$ cat src/rtl/rgb_grayscaler_pkg.sv
// Shared state encoding, luma weights and multiply helper for the RGB-to-gray block.
// GS_WEIGHTED_LUMA_EN selects the BT.601 weighting in gray_luma_calc.
package rgb_grayscaler_pkg;

  typedef enum logic [2:0] {
    GS_IDLE  = 3'd0,
    GS_GET_R = 3'd1,
    GS_GET_G = 3'd2,
    GS_GET_B = 3'd3,
    GS_CALC  = 3'd4,
    GS_OUT   = 3'd5,
    GS_DONE  = 3'd6
  } gs_state_t;

  localparam logic [7:0] GS_WR    = 8'd77;
  localparam logic [7:0] GS_WG    = 8'd150;
  localparam logic [7:0] GS_WB    = 8'd29;
  localparam int         GS_SHIFT = 8;

  function automatic logic [15:0] gs_mul(input logic [7:0] w, input logic [7:0] x);
    return 16'(w) * 16'(x);
  endfunction

endpackage

$ cat src/rtl/gray_luma_calc.sv
// Combinational (r,g,b) -> gray, zero latency, no flow control.
// GS_WEIGHTED_LUMA_EN: 77R+150G+29B >> 8; otherwise (R+2G+B) >> 2.
module gray_luma_calc
  import rgb_grayscaler_pkg::*;
(
  input  logic [7:0] r,
  input  logic [7:0] g,
  input  logic [7:0] b,
  output logic [7:0] gray
);

`ifdef GS_WEIGHTED_LUMA_EN
  // Weights sum to 256, so the peak is 255*256 and the sum never overflows 16 bits.
  logic [15:0] sum;
  logic [15:0] sum_sh;

  assign sum    = gs_mul(GS_WR, r) + gs_mul(GS_WG, g) + gs_mul(GS_WB, b);
  assign sum_sh = sum >> GS_SHIFT;
  assign gray   = sum_sh[7:0];
`else
  logic [9:0] sum;

  assign sum  = {2'b00, r} + {1'b0, g, 1'b0} + {2'b00, b};
  assign gray = sum[9:2];
`endif

endmodule

$ cat src/rtl/rgb_grayscaler.sv
// Reads R,G,B bytes per pixel, emits one gray byte per pixel; B-to-gray_valid is 2 cycles, >=5 cycles/pixel.
// pause stalls memory from the accepted B byte until the gray byte is taken. Luma mode: GS_WEIGHTED_LUMA_EN.
module rgb_grayscaler
  import rgb_grayscaler_pkg::*;
#(
  parameter int N = 2,
  parameter int M = 2
) (
  input  logic       clk,
  input  logic       rst,
  input  logic       gs_enable,
  input  logic [7:0] rgb_in,
  input  logic       rgb_valid,
  output logic       pause,
  output logic [7:0] gray_out,
  output logic       gray_valid,
  input  logic       gray_ready,
  output logic       gs_done
);

  localparam int unsigned NPIX = N * M;
  localparam int unsigned CW   = (NPIX > 1) ? $clog2(NPIX) : 1;
  localparam logic [CW-1:0] LAST_PIX = CW'(NPIX - 1);

  gs_state_t     state, state_nxt;
  logic [CW-1:0] pix_cnt;
  logic [7:0]    r_q, g_q, b_q;
  logic [7:0]    gray_q;
  logic [7:0]    gray_calc;
  logic          last_pix;

  assign last_pix = (pix_cnt == LAST_PIX);

  gray_luma_calc u_luma (
    .r    (r_q),
    .g    (g_q),
    .b    (b_q),
    .gray (gray_calc)
  );

  always_comb begin
    state_nxt  = state;
    pause      = 1'b0;
    gray_valid = 1'b0;
    gs_done    = 1'b0;
    case (state)
      GS_IDLE:  if (gs_enable) state_nxt = GS_GET_R;
      GS_GET_R: if (rgb_valid) state_nxt = GS_GET_G;
      GS_GET_G: if (rgb_valid) state_nxt = GS_GET_B;
      GS_GET_B: begin
        // Memory consumes the address presented with this B byte, so stall from here on.
        if (rgb_valid) begin
          state_nxt = GS_CALC;
          pause     = 1'b1;
        end
      end
      GS_CALC: begin
        pause     = 1'b1;
        state_nxt = GS_OUT;
      end
      GS_OUT: begin
        gray_valid = 1'b1;
        if (gray_ready) state_nxt = last_pix ? GS_DONE : GS_GET_R;
        else            pause     = 1'b1;
      end
      GS_DONE: begin
        gs_done   = 1'b1;
        state_nxt = GS_IDLE;
      end
      default: state_nxt = GS_IDLE;
    endcase
  end

  assign gray_out = gray_valid ? gray_q : 8'h00;

  always_ff @(posedge clk) begin
    if (rst) begin
      state   <= GS_IDLE;
      pix_cnt <= '0;
      r_q     <= 8'h00;
      g_q     <= 8'h00;
      b_q     <= 8'h00;
      gray_q  <= 8'h00;
    end else begin
      state <= state_nxt;
      case (state)
        GS_IDLE:  if (gs_enable) pix_cnt <= '0;
        GS_GET_R: if (rgb_valid) r_q <= rgb_in;
        GS_GET_G: if (rgb_valid) g_q <= rgb_in;
        GS_GET_B: if (rgb_valid) b_q <= rgb_in;
        GS_CALC:  gray_q <= gray_calc;
        GS_OUT:   if (gray_ready && !last_pix) pix_cnt <= pix_cnt + 1'b1;
        GS_DONE:  pix_cnt <= '0;
        default:  ;
      endcase
    end
  end

endmodule

$ cat config.mk
export PLATFORM = asap7
export DESIGN_NAME = rgb_grayscaler
export DESIGN_NICKNAME = d
export VERILOG_FILES = /design/src/rtl/rgb_grayscaler_pkg.sv /design/src/rtl/gray_luma_calc.sv /design/src/rtl/rgb_grayscaler.sv
export SDC_FILE = /design/constraint.sdc
export NUM_CORES = 1
export LEC_CHECK = 0
export BUFFER_PORTS_ARGS = -buffer_cell BUFx2_ASAP7_75t_R
export CORE_MARGIN = 1
export CORE_UTILIZATION = 59
export CORNER = BC
export CTS_BUF_LIST = BUFx2_ASAP7_75t_R
export CTS_CLUSTER_SIZE = 14
export DETAILED_ROUTE_END_ITERATION = 10
export PLACE_DENSITY = 0.9
export SLEW_MARGIN = 40
export SYNTH_ARGS = -nofsm -noshare
export SYNTH_HDL_FRONTEND = slang
export SYNTH_SLANG_ARGS = --single-unit
$ cat constraint.sdc
# times in ps, capacitances in fF
create_clock -name clk -period 610 [get_ports clk]
set_clock_uncertainty 20 [all_clocks]
set_input_delay 61 -clock clk [delete_from_list [all_inputs] [get_ports clk]]
set_output_delay 61 -clock clk [all_outputs]
set_load 5 [all_outputs]
==> flow_summary_export.csv, run 1 <==
group,metric,value,unit
outcome,outcome,"complete, no violations",
worst_hold_path,whs_endpoint,"pix_cnt[0]",
yosys,syn-num-nets,267,
die,dieHeight,9.363,um
worst_setup_path,worstSetupEndpointType,"output port",
cells_and_area,final_cell_mix,"NAND2x1 (38), DFFHQNx1 (37), INVx1 (35), OA211x2 (35), BUFx2 (28)",
route,drt-initial-drc-count,43,
worst_setup_path,r2r_cells,9,
yosys,netlist_area,31.99,um2
die,dieWidth,9.363,um
yosys,synth_top_area_share,33.73,%
cells_and_area,regArea,10.79,um2
route,drcViolationCount,0,
timing,finalSetupTns,0,ps
yosys,ys_seq_area_share,33.73,%
timing,max_clock_freq,3048,MHz
worst_setup_path,cp_max_fo,12,
global_route,track_usage,6.785,%
route,via_per_inst,6.559,
die,initial_core_util,62.51,%
timing,setup_viol,0,
route,vias,2040,
timing,rsz0062_at_grt,"false",
global_route,grt_pass1_wl,787,um
cells_and_area,drive_above_1_share,37.45,%
route,drt_first_pass_iters,3,
timing,hold_viol_final,0,
pwr,p_per_area,8910,nW/um2
worst_setup_path,crit_arrival,247,ps
cells_and_area,area_delta_synth_final,6.607,%
place,gp_congestion,0.5263,
worst_setup_path,cp-start-kind,"flop",
global_route,grt_max_degree,35,
yosys,ys_warn_count,1,
worst_setup_path,required,529,ps
yosys,ys_seq_elements,37,
pwr,power.leakage,20.99,nW
cells_and_area,fin_nets,279,
clock_network,cts.sinks,37,
cells_and_area,final_common_cell,"NAND2x1",
die,die_area,87.67,um2
place,dp_hpwl,339.8,um
yosys,ys_top_cells_by_area,"DFFHQNx1 (34%), OA211x2 (13%), NAND2x1 (10%)",
die,coreArea,51.18,um2
yosys,synth_ff_type,"DFFHQNx1",
pwr,ir_worst_vdd,1385,uV
yosys,synthCells,246,
worst_hold_path,hp-start,"rst",
route,routedWlPerCell,1.450,um
clock_network,hold_buffers,0,
worst_setup_path,crit_type,"flop to output port",
clock_network,post_cts_resized,0,
cells_and_area,fillers,246,
yosys,yosys.area.top_type,"DFFHQNx1",
worst_setup_path,reg2reg_slack,295,ps
route,ant_nets,0,
route,wirelength,451,um
die,rows,26,
timing,finalCritPeriodShare,53.78,%
yosys,synthArstFlopShare,0,%
yosys,syn_area_per_cell,0.1300,um2
clock_network,cts.reportedPaths.clkPinSlew,27,ps
clock_network,numCtsBuffers,5,
worst_hold_path,hp-class,"input port to flop",
cells_and_area,multi_input_area,17.95,um2
place,port_buffers,23,
global_route,grt-ovfl-total,0,
timing,slew_headroom,57.80,%
worst_setup_path,reg2reg_from,"g_q[1]",
timing,hold_slack,11.38,ps
clock_network,ctsRootBufferMaster,"BUFx2",
clock_network,clk_path_buf_depth,2,
clock_network,clk_latency,40,ps
worst_setup_path,timing.rr.end,"gray_q[5]",
cells_and_area,antenna_cells,0,
timing,drv_slew,0,
job,drv_cap,0,
clock_network,htree_levels,2,
yosys,synth_cell_types,38,
timing,worst_pin_slew,135.0,ps
die,io_pins,24,
clock_network,cts_setup_buffers,0,
worst_hold_path,holdPathStages,2,
clock_network,cts_tree,"built",
global_route,grt_pass1_vias,1865,
timing,fin_crit,328.1,ps
-- how the worst max path moves through the flow --
| stage | start | to | slack (ps) | cells past startpoint |
|---|---|---|---|---|
| after detailed placement | g_q[1] | gray_q[7] | 294 | 9 |
| after global routing | state[1] | pause | 274 | 6 |
| after global placement | g_q[1] | gray_q[5] | 302 | 9 |
| after floorplan | g_q[1] | gray_q[5] | 313 | 9 |
| final | state[1] | pause | 282 | 6 |
| after CTS | state[1] | pause | 282 | 6 |
-- state kept, by name, summed over array words and instances (netlist names) --
register and cells:
b_q 8, g_q 8, state 3, r_q 8, gray_q 8, pix_cnt 2
-- through the flow --
| stage | setup WS [ps] | instance area, um2 | utilization, % | std cells | total power (W) |
|---|---|---|---|---|---|
| 2_1_floorplan | 312.7 | 31.99 | - | 246 | 0.0002585 |
| 3_3_place_gp | 302.4 | 33.52 | 65.50 | 303 | 0.0002598 |
| 3_5_place_dp | 294.1 | 33.52 | 65.50 | 303 | 0.0002609 |
| 4_1_cts | 282.2 | 34.10 | 66.64 | 311 | 0.0003047 |
| 5_1_grt | 274.3 | 34.10 | 66.64 | 311 | 0.0003139 |
| 6_report | 281.9 | 34.10 | 66.64 | 311 | 0.0003039 |
-- cell type report --
cell class                 instances  area share (%)
tap                               52           4.446
clock inverter                     3          0.6413
multi-input combinational        155           52.63
sequential                        37           31.64
clock buffer                       5           1.069
timing repair buffer              23           4.917
inverter                          36           4.660
-- report_power, final --
part | switching [W] | internal, W | leakage [nW]
logic | 0.0000658 | 0.0000608 | 14.5
clock network | 0.0000329 | 0.0000137 | 0.364
registers | 0.0000163 | 0.000114 | 6.08
total | 0.000115 | 0.000189 | 21.0
-- per-layer routing --
layer | vias to the layer above | wire (um) | global-route usage, %
M7 | - | 0 | 0
M6 | 0 | 0 | 0
M2 | 1087 | 187 | 15.92
M4 | 15 | 45 | 2.625
M1 | 830 | - | -
M3 | 108 | 206 | 12.35
M5 | 0 | 11 | 2.349
-- worst max-delay path, stage by stage, from the launching register on --
cell	delay, ps
DFFHQNx1	67
INVx1	27
OR3x2	47
OR2x2	27
AND3x1	13
INVx1	6
BUFx2	19
-- logic make-up after synthesis --
kind of cell / Yosys count / synth area share, %
AO/OA/AOI/OAI: 60 / 23.02
XOR/XNOR: 11 / 5.515
adder cells (fa/ha/maj): 11 / 6.335
buffers and inverters: 54 / 10.16
flip-flops: 37 / 33.73
AND/OR/NAND/NOR: 73 / 21.24
-- Yosys cell counts, types with 2 or more instances --
cell      instances
OR3x2             2
AOI22x1           2
OR3x1             7
DFFHQNx1         37
BUFx4f            2
BUFx6f            2
XOR2x2            6
OAI21x1           3
NAND2x1          38
OA211x2          35
OR2x2             4
AND3x1            3
NOR2x1           10
BUFx2             6
AOI21x1           3
MAJx2             3
XNOR2x2           5
FAx1              8
BUFx3             8
OAI22x1           4
AND2x2            3
AO21x1            5
INVx1            35
(Power assumes the default switching activity.)
==> run 2, diff against run 1 <==
- ABC_AREA: unset -> 1
- CORE_UTILIZATION: 59 -> 55
- PLACE_DENSITY: 0.9 -> 0.88
- clock period: 610 -> 300 ps (I/O delays scaled with it)
==> run 2 against run 1 <==
Setup slack got worse by 270 ps. First-iteration DRC count is 12% higher. Via count is 11% higher.
==> flow_summary_export.csv, run 2 <==
group,metric,value,unit
timing,hold_viol_final,0,
timing,finalSetupTns,0,ps
pwr,ir_worst_vdd,3966,uV
place,placed_cell_area,35.76,um2
clock_network,cts_setup_buffers,0,
timing,fin_crit,290.8,ps
worst_hold_path,hp-class,"input port to flop",
place,port_buffers,23,
clock_network,numCtsBuffers,5,
route,drcViolationCount,0,
yosys,synth_cell_types,25,
timing,worst_pin_slew,119.3,ps
worst_setup_path,required,250,ps
yosys,syn_area_per_cell,0.1281,um2
clock_network,post_cts_resized,0,
yosys,ys_top_cells_by_area,"DFFHQNx1 (32%), OA211x2 (8.6%), NAND2x1 (7.8%)",
place,gp_congestion,0.5301,
yosys,synthArstFlopShare,0,%
cells_and_area,final_cell_mix,"BUFx2 (42), DFFHQNx1 (37), INVx1 (33)",
global_route,grt_pass1_vias,2116,
cells_and_area,drive_above_1_share,35.35,%
timing,finalCritPeriodShare,96.95,%
worst_setup_path,cp_max_fo,13,
yosys,synthCells,264,
worst_setup_path,critical_path_buf_inv_count,3,
route,drt-initial-drc-count,48,
pwr,clockPowerShare,13.5,%
yosys,syn-num-nets,285,
die,dieWidth,9.842,um
clock_network,cts.reportedPaths.clkPinSlew,30,ps
global_route,track_usage,7.178,%
die,rows,28,
timing,worst_slack,9.158,ps
timing,setup_viol,0,
yosys,ys_seq_area_share,31.90,%
die,dieHeight,9.842,um
route,wirelength,538,um
route,vias,2262,
die,initial_core_util,57.54,%
yosys,synth_ff_type,"DFFHQNx1",
global_route,grt_max_degree,28,
yosys,synth_most_common_cell,"DFFHQNx1",
timing,drv_slew,0,
clock_network,htree_levels,2,
route,ant_nets,0,
worst_setup_path,crit_arrival,241,ps
cells_and_area,fin_util,63.57,%
cells_and_area,antenna_cells,0,
worst_setup_path,reg2reg_slack,30,ps
clock_network,cts.sinks,37,
clock_network,cts_tree,"built",
worst_setup_path,path_cells,"INVx2 -> AND3x1 -> INVx4 -> NAND3x1 -> BUFx2",
global_route,grt_pass1_wl,909,um
pwr,netSwitchingFraction,41.21,%
clock_network,clk_latency,41,ps
yosys,yosys.area.top_type,"DFFHQNx1",
worst_setup_path,worstSetupEndpointType,"output port",
yosys,synthTopCellsByCount,"DFFHQNx1 (37), INVx1 (33), NAND2x1 (30)",
pwr,power.leakage,23.35,nW
pwr,cell_internal_pwr,0.0004254,W
pwr,seq_power_share,38.1,%
die,die_area,96.87,um2
route,routedWlPerCell,1.524,um
yosys,ys_seq_elements,37,
outcome,outcome,"complete, no violations",
pwr,power,0.0007237,W
clock_network,clk_path_buf_depth,2,
timing,rsz0062_at_grt,"false",
cells_and_area,final_common_cell,"BUFx2",
route,via_per_inst,6.408,
place,place_ws,32.88,ps
clock_network,ctsRootBufferMaster,"BUFx2",
yosys,synth_top_area_share,31.90,%
place,dp_hpwl,404.8,um
yosys,netlist_area,33.83,um2
global_route,grt-ovfl-total,0,
pwr,p_sw,0.0002983,W
worst_setup_path,path_delay_family,"buffers and inverters",
worst_setup_path,crit_type,"flop to output port",
timing,slew_headroom,62.73,%
timing,max_clock_freq,3438,MHz
cells_and_area,area_delta_synth_final,10.47,%
worst_setup_path,max_stage_delay,58,ps
worst_setup_path,crit_slowest_cell,"DFFHQNx1",
die,coreArea,58.79,um2
cells_and_area,fin_nets,317,
pwr,p_comb_share,48.3,%
yosys,ys_warn_count,1,
pwr,p_per_area,19370,nW/um2
die,io_pins,24,
cells_and_area,final_area,37.37,um2
job,drv_cap,0,
route,drt_first_pass_iters,2,
worst_setup_path,cp-start-kind,"flop",
clock_network,hold_buffers,11,
==> run 2: per-stage QoR <==
step | hold slack, ps | cells
final | 1.140 | 353
after global routing | 0.3231 | 353
after CTS | 0.6164 | 350
after detailed placement | 17.71 | 331
after global placement | 17.51 | 331
after floorplan | 16.53 | 264
==> run 2: per-layer routing <==
metal	part of all wire [%]	wire, um	GRT usage [%]
M2	37	198	15.41
M3	50	271	14.64
M4	9.3	50	2.039
M5	3.3	18	2.819
M6	0	0	0
M7	0	0	0
==> run 2: power by group through the flow <==
stage	clock network, W	logic, W	registers, W
2_1_floorplan	0	0.000336	0.000276
3_3_place_gp	0	0.000340	0.000284
3_5_place_dp	0	0.000345	0.000284
4_1_cts	0.0000975	0.000349	0.000276
5_1_grt	0.000103	0.000364	0.000278
6_report	0.0000979	0.000350	0.000276
==> run 2: worst min-delay path, delay by kind of cell <==
kind / cells / cell delay (ps)
AO/OA/AOI/OAI: 1 / 21
buffers and inverters: 2 / 24
==> run 2: cell families (layout without fill, tap and decap cells) <==
group,Yosys count,count (layout),share of synthesized area [%]
adder cells (fa/ha/maj),8,8,4.828
buffers and inverters,51,84,9.526
XOR/XNOR,13,13,6.164
AND/OR/NAND/NOR,85,85,24.57
flip-flops,37,37,31.90
AO/OA/AOI/OAI,70,70,23.02
==> run 2: path summary, 6_finish.rpt <==
| kind | from | to | depth (start not counted) |
|---|---|---|---|
| max reg2reg | g_q[0] | gray_q[5] | 12 |
| max | state[2] | pause | 5 |
| min | rgb_in[0] | b_q[0] | 3 |
| min reg2reg | gray_q[0] | gray_q[0] | 1 |
==> run 2: cell type report <==
type                       count  area (um2)
timing repair buffer          37       2.697
inverter                      39       1.852
sequential                    37       10.79
tap                           56       1.633
multi-input combinational    176       19.81
clock buffer                   5      0.3645
fill                         288       21.42
clock inverter                 3      0.2187
==> run 3, diff against run 2 <==
- SETUP_SLACK_MARGIN: unset -> 15.0
==> run 3 against run 2 <==
Worst hold slack gained 0.094 ps. Die area is the same. Register-to-register slack gained 2 ps. Flip-flop and latch count is the same. Routed wire length grew 0.93%. Non-clock buffer count grew 6. Clock-buffer cell count is the same. Utilization grew 0.97 points. Sequential share of layout area shrank 0.36 points. Design area grew 1.5%. Global-route usage is the same. Via count grew 1.6%. Largest cell class unchanged.
==> flow_summary_export.csv, run 3 (same netlist as run 2, synthesis figures left out) <==
group,metric,value,unit
cells_and_area,area_delta_synth_final,12.15,%
worst_setup_path,path_delay_family,"buffers and inverters",
worst_setup_path,critical_path_buf_inv_count,3,
clock_network,clk_path_buf_depth,2,
route,ant_nets,0,
outcome,outcome,"complete, no violations",
clock_network,htree_levels,2,
worst_setup_path,cp-start-kind,"flop",
die,dieHeight,9.842,um
worst_setup_path,crit_arrival,224,ps
pwr,power.leakage,24.39,nW
die,io_pins,24,
clock_network,cts_tree,"built",
clock_network,numCtsBuffers,5,
worst_setup_path,crit_slowest_cell,"DFFHQNx2",
global_route,track_usage,7.178,%
worst_hold_path,holdPathStages,3,
worst_setup_path,reg2reg_from,"g_q[0]",
timing,worst_pin_slew,118.2,ps
worst_setup_path,crit_type,"flop to output port",
worst_setup_path,crit_start,"state[2]",
worst_setup_path,r2r_cells,12,
job,drv_cap,0,
cells_and_area,final_cell_mix,"BUFx2 (42), DFFHQNx1 (35), INVx1 (33)",
route,drt_first_pass_iters,2,
global_route,grt_pass1_wl,909,um
worst_setup_path,crit_cells,5,
timing,setup_viol,0,
die,initial_core_util,57.54,%
pwr,p_per_area,19140,nW/um2
worst_hold_path,hp-class,"input port to flop",
route,drt-initial-drc-count,37,
place,dp_hpwl,404.8,um
timing,finalSetupTns,0,ps
place,gp_congestion,0.5301,
worst_setup_path,worstSetupEndpointType,"output port",
worst_setup_path,path_cells,"INVx2 -> AND3x2 -> INVx4 -> NAND3x1 -> BUFx2",
route,routedWlPerCell,1.513,um
route,via_per_inst,6.404,
timing,max_clock_freq,3645,MHz
cells_and_area,final_common_cell,"BUFx2",
clock_network,clk_latency,41,ps
worst_setup_path,cp_max_fo,13,
global_route,grt-ovfl-total,0,
cells_and_area,drive_above_1_share,37.62,%
clock_network,cts.sinks,37,
route,wirelength,543,um
die,coreArea,58.79,um2
die,dieWidth,9.842,um
timing,fin_crit,274.4,ps
die,die_area,96.87,um2
timing,hold_viol_final,0,
timing,rsz0062_at_grt,"false",
clock_network,cts.reportedPaths.clkPinSlew,29,ps
worst_setup_path,max_stage_delay,58,ps
place,dp.cells,331,
clock_network,ctsRootBufferMaster,"BUFx2",
cells_and_area,antenna_cells,0,
route,drcViolationCount,0,
timing,drv_slew,0,
pwr,ir_worst_vdd,3967,uV
die,rows,28,
place,port_buffers,23,
worst_hold_path,hp-start,"rgb_in[0]",
global_route,grt_max_degree,28,
worst_setup_path,required,250,ps
cells_and_area,fin_cells,359,
cells_and_area,fin_nets,323,
route,vias,2299,
timing,slew_headroom,63.07,%
timing,finalCritPeriodShare,91.46,%
global_route,grt_pass1_vias,2116,
==> run 3: changes by cell type in the layout (fill, tap and decap cells not counted), sizes merged <==
cell,before,now
BUF,42,48
==> run 3: area by class of cell <==
| class | instances | area, um2 |
|---|---|---|
| Sequential cell | 37 | 10.82 |
| Inverter | 39 | 1.852 |
| Timing Repair Buffer | 43 | 3.222 |
| Tap cell | 56 | 1.633 |
| Clock buffer | 5 | 0.3645 |
| Fill cell | 289 | 20.85 |
| Multi-Input combinational cell | 176 | 19.83 |
| Clock inverter | 3 | 0.2187 |
==> run 3: metal layers <==
layer  wire (um)  track usage, %
M2           199           15.41
M3           273           14.64
M4            51           2.039
M5            18           2.819
M6             0               0
M7             0               0
==> run 3: through the flow <==
stage	cell area, um2	hold slack, ps	setup slack, ps	total power [W]	utilization, %
after floorplan	33.83	16.53	44.28	0.0006116	-
after global placement	35.76	17.51	39.66	0.0006237	60.84
after detailed placement	35.76	17.71	32.88	0.0006290	60.84
after CTS	37.18	0.6164	15.10	0.0007228	63.24
after global routing	37.94	0.3231	17.53	0.0007462	64.53
final	37.94	1.235	25.63	0.0007261	64.53
==> run 3: worst paths after layout <==
kind	to	slack, ps
hold / removal	b_q[0]	1
setup / recovery	pause	26
hold reg to reg	gray_q[0]	18
setup reg to reg	gray_q[5]	32
==> run 3: timing repair <==
action                     CTS  global route
hold buffers                11             3
resized for setup            2             1
pin swaps                    0             1
setup endpoints to repair    1             1
setup buffers                0             6
hold endpoints to repair    22             4
==> run 3: worst register-to-register path, stage delays in order (launching register included) <==
cell and delay (ps):
DFFHQNx1 43, INVx1 15, FAx1 39, NOR2x1 18
NAND2x1 11, INVx1 10, FAx1 16, INVx1 14
NAND2x1 17, NOR2x1 11, OAI21x1 13, XOR2x2 23
AOI21x1 8
==> run 3: power by group <==
group,total (W),internal [W],switching (W)
clock,0.0000977,0.0000279,0.0000698
sequential,0.000277,0.000244,0.0000327
combinational,0.000351,0.000155,0.000196
